==> src/rtl/multicycle_ctrl.sv <==
// ---------------------------------------------------------------------------
// multicycle_ctrl
//   Multi-cycle sequencer for the MIPS-style datapath. It owns the PC and the
//   instruction register. It fetches over a req/ack instruction port and
//   steps the shared ALU, register file and data memory through
//   FETCH/DECODE/EXEC/MEM/WB, one instruction at a time.
//
// Ports:
//   clk, rst_n              clock (rising edge), synchronous active-low reset
//   imem_addr/req/ack/rdata instruction fetch handshake (imem_addr = PC)
//   dmem_req/ack            data access handshake, we2 qualifies a store
//   alu_zero                ALU zero flag, used to resolve BEQ
//   ALUOpsel, sel1, sel2    datapath controls, decoded from the IR
//   rs/rt/rd_addr, imm      instruction fields, decoded from the IR
//   we1                     register file write strobe (one cycle in WB)
//   halted, illegal, bus_err status (illegal is sticky)
//   instret                 retired-instruction counter
//
// Optional feature macro: MULTICYCLE_CTRL_PERF_EN
//   defined   -> instret counts retired instructions (wraps at 0xFFFF)
//   undefined -> instret is tied to zero and no counter flops exist
// ---------------------------------------------------------------------------
module multicycle_ctrl #(
    parameter int              PC_W     = 32,
    parameter logic [PC_W-1:0] RESET_PC = {PC_W{1'b0}},
    parameter int              MAX_WAIT = 15
) (
    input  logic            clk,
    input  logic            rst_n,
    output logic [PC_W-1:0] imem_addr,
    output logic            imem_req,
    input  logic            imem_ack,
    input  logic [31:0]     imem_rdata,
    output logic            dmem_req,
    input  logic            dmem_ack,
    input  logic            alu_zero,
    output logic [3:0]      ALUOpsel,
    output logic [5:0]      rs_addr,
    output logic [5:0]      rt_addr,
    output logic [5:0]      rd_addr,
    output logic [14:0]     imm,
    output logic            we1,
    output logic            we2,
    output logic            sel1,
    output logic            sel2,
    output logic            halted,
    output logic            illegal,
    output logic            bus_err,
    output logic [15:0]     instret
);

    typedef enum logic [2:0] {
        S_FETCH  = 3'd0,
        S_DECODE = 3'd1,
        S_EXEC   = 3'd2,
        S_MEM    = 3'd3,
        S_WB     = 3'd4,
        S_HALTED = 3'd5,
        S_ERROR  = 3'd6
    } state_t;

    localparam logic [PC_W-1:0] PC_ONE    = {{(PC_W-1){1'b0}}, 1'b1};
    // Last wait count at which a missing ack still leaves the request alive;
    // a request is therefore outstanding for at most MAX_WAIT cycles.
    localparam logic [3:0]      WAIT_LAST = 4'(MAX_WAIT - 1);

    state_t          state_r, state_s;
    logic [PC_W-1:0] pc_r, pc_s;
    logic [31:0]     ir_r, ir_s;
    logic [3:0]      wait_r, wait_s;
    logic            illegal_r, illegal_s;
    logic            imem_req_s, dmem_req_s, we1_s, we2_s;

    logic [3:0]      opcode_s;
    logic            is_rtype_s, is_addi_s, is_lw_s, is_sw_s, is_beq_s, is_halt_s;
    logic            is_legal_s;
    logic [PC_W-1:0] pc_inc_s, pc_br_s;

    assign opcode_s   = ir_r[31:28];
    assign is_rtype_s = ~opcode_s[3];
    assign is_addi_s  = (opcode_s == 4'b1000);
    assign is_lw_s    = (opcode_s == 4'b1001);
    assign is_sw_s    = (opcode_s == 4'b1010);
    assign is_beq_s   = (opcode_s == 4'b1011);
    assign is_halt_s  = (opcode_s == 4'b1111);
    assign is_legal_s = is_rtype_s | is_addi_s | is_lw_s | is_sw_s | is_beq_s | is_halt_s;

    assign pc_inc_s = pc_r + PC_ONE;
    assign pc_br_s  = pc_inc_s + {{(PC_W-15){ir_r[14]}}, ir_r[14:0]};

    assign rs_addr   = ir_r[27:22];
    assign rt_addr   = ir_r[21:16];
    assign rd_addr   = is_rtype_s ? ir_r[15:10] : ir_r[21:16];
    assign imm       = ir_r[14:0];
    assign imem_addr = pc_r;

    // Datapath control decode from the instruction register.
    always_comb begin
        ALUOpsel = 4'b0000;
        sel1     = is_lw_s;
        sel2     = is_addi_s | is_lw_s | is_sw_s;
        if (is_rtype_s) begin
            ALUOpsel = {1'b0, opcode_s[2:0]};
        end else if (is_beq_s) begin
            ALUOpsel = 4'b0001;
        end else begin
            ALUOpsel = 4'b0000;
        end
    end

    // Next-state, PC/IR update and strobe generation.
    always_comb begin
        state_s    = state_r;
        pc_s       = pc_r;
        ir_s       = ir_r;
        wait_s     = wait_r;
        illegal_s  = illegal_r;
        imem_req_s = 1'b0;
        dmem_req_s = 1'b0;
        we1_s      = 1'b0;
        we2_s      = 1'b0;
        case (state_r)
            S_FETCH: begin
                imem_req_s = 1'b1;
                if (imem_ack) begin
                    ir_s    = imem_rdata;
                    state_s = S_DECODE;
                end else if (wait_r == WAIT_LAST) begin
                    state_s = S_ERROR;
                end else begin
                    wait_s = wait_r + 4'd1;
                end
            end
            S_DECODE: begin
                if (is_halt_s) begin
                    state_s = S_HALTED;
                end else if (!is_legal_s) begin
                    illegal_s = 1'b1;
                    pc_s      = pc_inc_s;
                    state_s   = S_FETCH;
                end else begin
                    state_s = S_EXEC;
                end
            end
            S_EXEC: begin
                if (is_beq_s) begin
                    pc_s    = alu_zero ? pc_br_s : pc_inc_s;
                    state_s = S_FETCH;
                end else if (is_lw_s || is_sw_s) begin
                    state_s = S_MEM;
                end else begin
                    state_s = S_WB;
                end
            end
            S_MEM: begin
                dmem_req_s = 1'b1;
                we2_s      = is_sw_s;
                if (dmem_ack) begin
                    if (is_lw_s) begin
                        state_s = S_WB;
                    end else begin
                        pc_s    = pc_inc_s;
                        state_s = S_FETCH;
                    end
                end else if (wait_r == WAIT_LAST) begin
                    state_s = S_ERROR;
                end else begin
                    wait_s = wait_r + 4'd1;
                end
            end
            S_WB: begin
                we1_s   = 1'b1;
                pc_s    = pc_inc_s;
                state_s = S_FETCH;
            end
            S_HALTED: begin
                state_s = S_HALTED;
            end
            S_ERROR: begin
                state_s = S_ERROR;
            end
            default: begin
                state_s = S_ERROR;
            end
        endcase
        if (state_s != state_r) begin
            wait_s = 4'd0;
        end else begin
            wait_s = wait_s;
        end
    end

    // Strobes are forced low while reset is held so an aborted access drops
    // its request immediately.
    assign imem_req = imem_req_s & rst_n;
    assign dmem_req = dmem_req_s & rst_n;
    assign we1      = we1_s & rst_n;
    assign we2      = we2_s & rst_n;
    assign halted   = (state_r == S_HALTED);
    assign bus_err  = (state_r == S_ERROR);
    assign illegal  = illegal_r;

    // Sequencer state, PC, IR, wait counter and sticky illegal flag.
    always_ff @(posedge clk) begin
        if (!rst_n) begin
            state_r   <= S_FETCH;
            pc_r      <= RESET_PC;
            ir_r      <= 32'd0;
            wait_r    <= 4'd0;
            illegal_r <= 1'b0;
        end else begin
            state_r   <= state_s;
            pc_r      <= pc_s;
            ir_r      <= ir_s;
            wait_r    <= wait_s;
            illegal_r <= illegal_s;
        end
    end

`ifdef MULTICYCLE_CTRL_PERF_EN
    logic        retire_s;
    logic [15:0] instret_r;

    assign retire_s = ((state_r == S_EXEC) && is_beq_s) ||
                      ((state_r == S_MEM) && is_sw_s && dmem_ack) ||
                      (state_r == S_WB);

    // Retired-instruction counter, wraps naturally at 16 bits.
    always_ff @(posedge clk) begin
        if (!rst_n) begin
            instret_r <= 16'd0;
        end else if (retire_s) begin
            instret_r <= instret_r + 16'd1;
        end else begin
            instret_r <= instret_r;
        end
    end

    assign instret = instret_r;
`else
    assign instret = 16'd0;
`endif

endmodule
==> config.mk <==
export PLATFORM = ihp-sg13g2
export DESIGN_NAME = multicycle_ctrl
export DESIGN_NICKNAME = d
export VERILOG_FILES = /design/src/rtl/multicycle_ctrl.sv
export SDC_FILE = /design/constraint.sdc
export NUM_CORES = 1
export LEC_CHECK = 0
export ABC_AREA = 1
export ABC_CLOCK_PERIOD_IN_PS = 3000
export BUFFER_PORTS_ARGS = -buffer_cell sg13g2_buf_2
export CORE_MARGIN = 24
export CORE_UTILIZATION = 52
export CTS_BUF_LIST = sg13g2_buf_8
export CTS_CLUSTER_SIZE = 8
export DETAILED_ROUTE_END_ITERATION = 10
export PLACE_DENSITY = 0.8
export SYNTH_ARGS = -nofsm -noshare
export SYNTH_HDL_FRONTEND = slang
export SYNTH_SLANG_ARGS = --single-unit
export TNS_END_PERCENT = 1
==> constraint.sdc <==
create_clock -name clk -period 3 [get_ports clk]
set_clock_uncertainty 0.05 [all_clocks]
set_input_delay 0.6 -clock clk [delete_from_list [all_inputs] [get_ports clk]]
set_output_delay 0.6 -clock clk [all_outputs]
set_load 0.02 [all_outputs]
Word level (Yosys, flattened, before mapping)
Index checks and enable logic that the tools add are counted.

storage, ports and cells
  register bits = 72
  output and inout bits = 94
  logic and storage cells = 79

cells by class
  $add $sub $neg = 3
  equal/unequal tests = 20
  mux-type cells = 27
  bitwise gates (word level) = 15
  reduce and logical (&&, ||, !) cells = 9

operator list
  kind                   number
  $mux 32                6
  $pmux 32 s4            1
  $add 32x1->32 const B  1
  $add 32x32->32         1
  $eq 4x4->1 const B     6
  $mux 3                 8
  $pmux 3 s6             1
  $ne 2x2->1 const B     7
  $mux 4                 3
  $eq 3x3->1 const B     3
  $pmux 4 s2             1
  $or 1x1->1             7
  $eq 3x2->1 const B     2
  $mux 6                 1
  $reduce_and 3->1       2
  $reduce_and 6->1       1
  $mux 1                 5
  $add 4x1->4 const B    1
  $and 1x1->1            4
  $not 1->1              4
  $reduce_bool 4->1      1
  $eq 3x1->1 const B     1
  $logic_not 3->1        1
  $ne 3x3->1             1
  other kinds (5)        5

Depth between registers and ports, before layout
  word-level depth = 11
  depth in mapped cells = 38
  depth with buffers taken out = 37

Worst setup path before layout
Ideal clock, no wire load.

  kind = flip-flop to flip-flop
  from = register pc_r[1], in the netlist imem_addr[1]
  to = register pc_r[31], in the netlist imem_addr[31]
  setup time = 0.118 ns
  data arrival time = 3.107 ns
  path slack = -0.275 ns
  stages on the path, launching flop included = 32
  buffers on the path = 1
  cell sequence = dfrbpq_1 > buf_8 > nand4_1 > nor2b_2 > nand4_1 > nor2b_2 > nand3_1 > nand3b_1 > nor2_2 > nand3_1 > inv_2 > nand4_1 > nor2b_2 > nand2_2 > nor2_2 > nand2_2 > nor2_2 > nand3_1 > nor2b_2 > nand2_2 > nor2_2 > nand3_1 > nand3_1 > nand2_2 > nor3_2 > nand2_2 > nand3_1 > nand3_1 > nand2_1 > nand2_2 > nor2b_2 > nor2b_2

between the ends
  longest elaborated chain between the ends = 5
  elaborated cells on any way between the ends = 9
  those cells by class = add/sub: 2; mux: 7

ends and longest elaborated chain
  item                    RTL line  source
  start, declared         68        logic [PC_W-1:0] pc_r, pc_s;
  start signal, assigned  213       pc_r <= pc_s;
  $add 32x1->32 (*)       88        assign pc_inc_s = pc_r + PC_ONE;
  $add 32x32->32          89        assign pc_br_s = pc_inc_s + {{(PC_W-15){ir_r[14]}}, ir_r[14:0]};
  $mux 32                 147       pc_s = alu_zero ? pc_br_s : pc_inc_s;
  $mux 32                 146       if (is_beq_s) begin
  $pmux 32 s4 (*)         122       case (state_r)

Mark *: on every way between the ends. The rest lies on a longest branch, timed or not. The select of a mux whose other input is x is not followed.
A chain may end at the register's enable or synchronous reset.

Worst setup path after layout
  from = register pc_r[1], in the netlist imem_addr[1]
  to = register pc_r[13], in the netlist imem_addr[13]

The elaborated chain is that of the path after synthesis.

==> out/metrics.yaml <==
status:
  status: "finished, violations left"
  violations: "fanout limit, setup timing"
detailed_routing:
  firstDrtPassIters: 5
  drt_wl_total_um: 22200
  postRouteAntennaNets: 0
  routedWlPerCell_um: 20.0
  top_layer_used: "Metal4"
  vias: 5735
  via_per_inst: 5.17
  route.metal4.wl_um: 729
  route.detailed.drc: 0
  wl_metal3_um: 10000
  dr.first_iter.drc_count: 283
  wl_metal2_um: 11500
sta:
  slew_viol_final: 0
  fin_tns_setup_ps: -652
  post-route-period-util: 1.05
  fmax_mhz: 317
  rsz0062_at_grt: "true"
  hold_viol: 0
  fin_crit_ps: 3160
  layout_setup_ws_ps: -157
  max-slew-margin-rel: 0.877
  setup_viol_count_final: 5
  tightest_slew_ps: 309
  drv_fanout: 1
placement:
  dp_hpwl_um: 17200
  port_buffers: 113
  routabilityCongestion: 0.571
  place_inst: 1007
synth:
  yosys.area.top_type: "dfrbpq_1"
  ys_types: 31
  ys_ff_latch: 72
  syn_area_mm2: 0.00993
  yosysWarnings: 1
  ys_top_cells_by_area: "dfrbpq_1, a21oi_1, nand2_1, o21ai_1, xnor2_1"
  yosysMostFrequentCell: "nand2_1"
  ys_seq_area_frac: 0.355
  synthFlopType: "dfrbpq_1"
  syn_inst: 821
  syn_area_per_cell_um2: 12.1
  synth_common_cells: "nand2_1, a21oi_1, inv_1, nor2_1, buf_1"
  netlist.area_leader.share: 0.355
die:
  die_h_um: 186
  fp.dieArea_mm2: 0.0347
  die_w_um: 186
  fp-row-count: 35
  start_util: 0.545
  io-pin-count: 131
  nWellTaps: 0
  coreArea_mm2: 0.0182
setup_path:
  crit_top_cell: "buf_1"
  slowest_delay_ps: 190
  worst_ep_arrival_time_ps: 3210
  start_kind: "register"
  r2r_cells: 35
  r2r_setup_slack_ps: -160
  slowest_stage: "nand3b_1"
  r2r_end: "imem_addr[13]"
  critical_path.max_fanout: 3
  crit_type: "register to register"
  required_ps: 3050
  r2r-start: "imem_addr[1]"
  end_kind: "register"
clock_tree:
  cts_root_buf: "buf_8"
  clock-sinks: 72
  h-tree-depth: 4
  clock_path_buffers: 2
  clock_latency_ps: 230
  cts_hold_buffers: 0
  path_clk_slew_ps: 30
  cts_buffers: 17
  cts_tree: "built"
run:
  drv_cap: 0
grt:
  grt_usage: 0.0861
  grt_max_degree: 17
  grt_pass1_vias: 5658
  grt_pass1_wl_um: 34600
  antenna_found_initial: 0
  overflow: 0
pwr:
  vdd_drop_max_uv: 9150
  total_power_uw: 2880
  p_per_area_mw_per_mm2: 230
  p_leak_uw: 0.414
layout:
  layout.cells.non_filler: 1109
  register_area_mm2: 0.00353
  nNetsFinal: 1133
  n_antenna_cell: 0
  multi_input_area_mm2: 0.00529
  fillCellCount: 978
  fin_util: 0.686
  drive_above_1_share: 0.160
  area_growth_pct: 25.9
hold_path:
  holdPathEnd: "ir_r[22]"
  hold_path_class: "register to register"
  whs_path_depth: 2
  hp-start: "ir_r[22]"
-- stage by stage --
stage,hold slack (ps),setup WS (ps),instance area [um2]
6_report,241,-157,12500
5_1_grt,262,-444,12500
4_1_cts,243,-22.8,12400
3_5_place_dp,234,-125,11500
3_3_place_gp,226,-21.8,11500
2_1_floorplan,214,-231,10600
-- cells in the final DEF, fill, tap and decap left out, types with 11 or more instances in the layout --
master,instances
tielo,17
nor3_1,18
xnor2_1,45
tiehi,72
o21ai_1,75
nor2b_1,11
dfrbpq_1,70
buf_8,17
nand2_1,119
buf_2,118
inv_1,110
a21oi_1,104
xor2_1,15
nand3_1,36
nor2_1,81
buf_1,132
nand2_2,18
-- registers in the layout (all words and copies together) (netlist names) --
name / cells
illegal: 1
imem_addr: 32
ir_r: 32
state_r: 3
wait_r: 4
-- layer usage --
layer   track usage  up-vias
Metal5            0        -
Metal4            0        0
Metal3        0.142      143
Metal2        0.210     2469
Metal1            -     3123
-- worst max path at each step --
stage                 startpoint            end  cells after the start
floorplan           imem_addr[0]  imem_addr[31]                     31
global placement    imem_addr[3]  imem_addr[31]                     32
detailed placement  imem_addr[3]  imem_addr[31]                     32
CTS                 imem_addr[1]  imem_addr[30]                     30
global route        imem_addr[0]  imem_addr[31]                     35
finish              imem_addr[1]  imem_addr[13]                     35
-- cell families after synthesis --
logic type | after synthesis | share of synthesized area
AND/OR/NAND/NOR | 324 | 0.268
AO/OA/AOI/OAI | 186 | 0.172
buffers and inverters | 177 | 0.116
flip-flops | 72 | 0.355
XOR/XNOR | 60 | 0.0877
other | 2 | 0.00146
-- critical path: cells and delay by family (launching register included) --
kind                      cells  cell delay (ps)
xor gates and xnor gates      1              180
buffers and inverters        25             1650
and+or+nand+nor               6              760
DFF                           1              180
AOI/OAI and AO/OA             3              200
-- layout make-up --
type,instances,share of cell area
sequential,72,0.282
timing repair buffer,250,0.162
clock buffer,17,0.0321
clock inverter,15,0.00653
tie,89,0.0517
multi-input combinational,570,0.423
inverter,96,0.0419
-- report_power, final --
part	switching [uW]	internal, uW
logic	444	240
registers	44.9	1430
clock network	286	427
total	775	2100
-- what timing repair did --
| action | CTS | global route |
|---|---|---|
| pin swaps | 12 | 21 |
| gates resized for setup | 7 | 9 |
| setup endpoints to repair | 3 | 12 |
| setup buffers | 55 | 17 |
| endpoints found under the hold margin | 0 | 0 |
(Power assumes the default switching activity.)
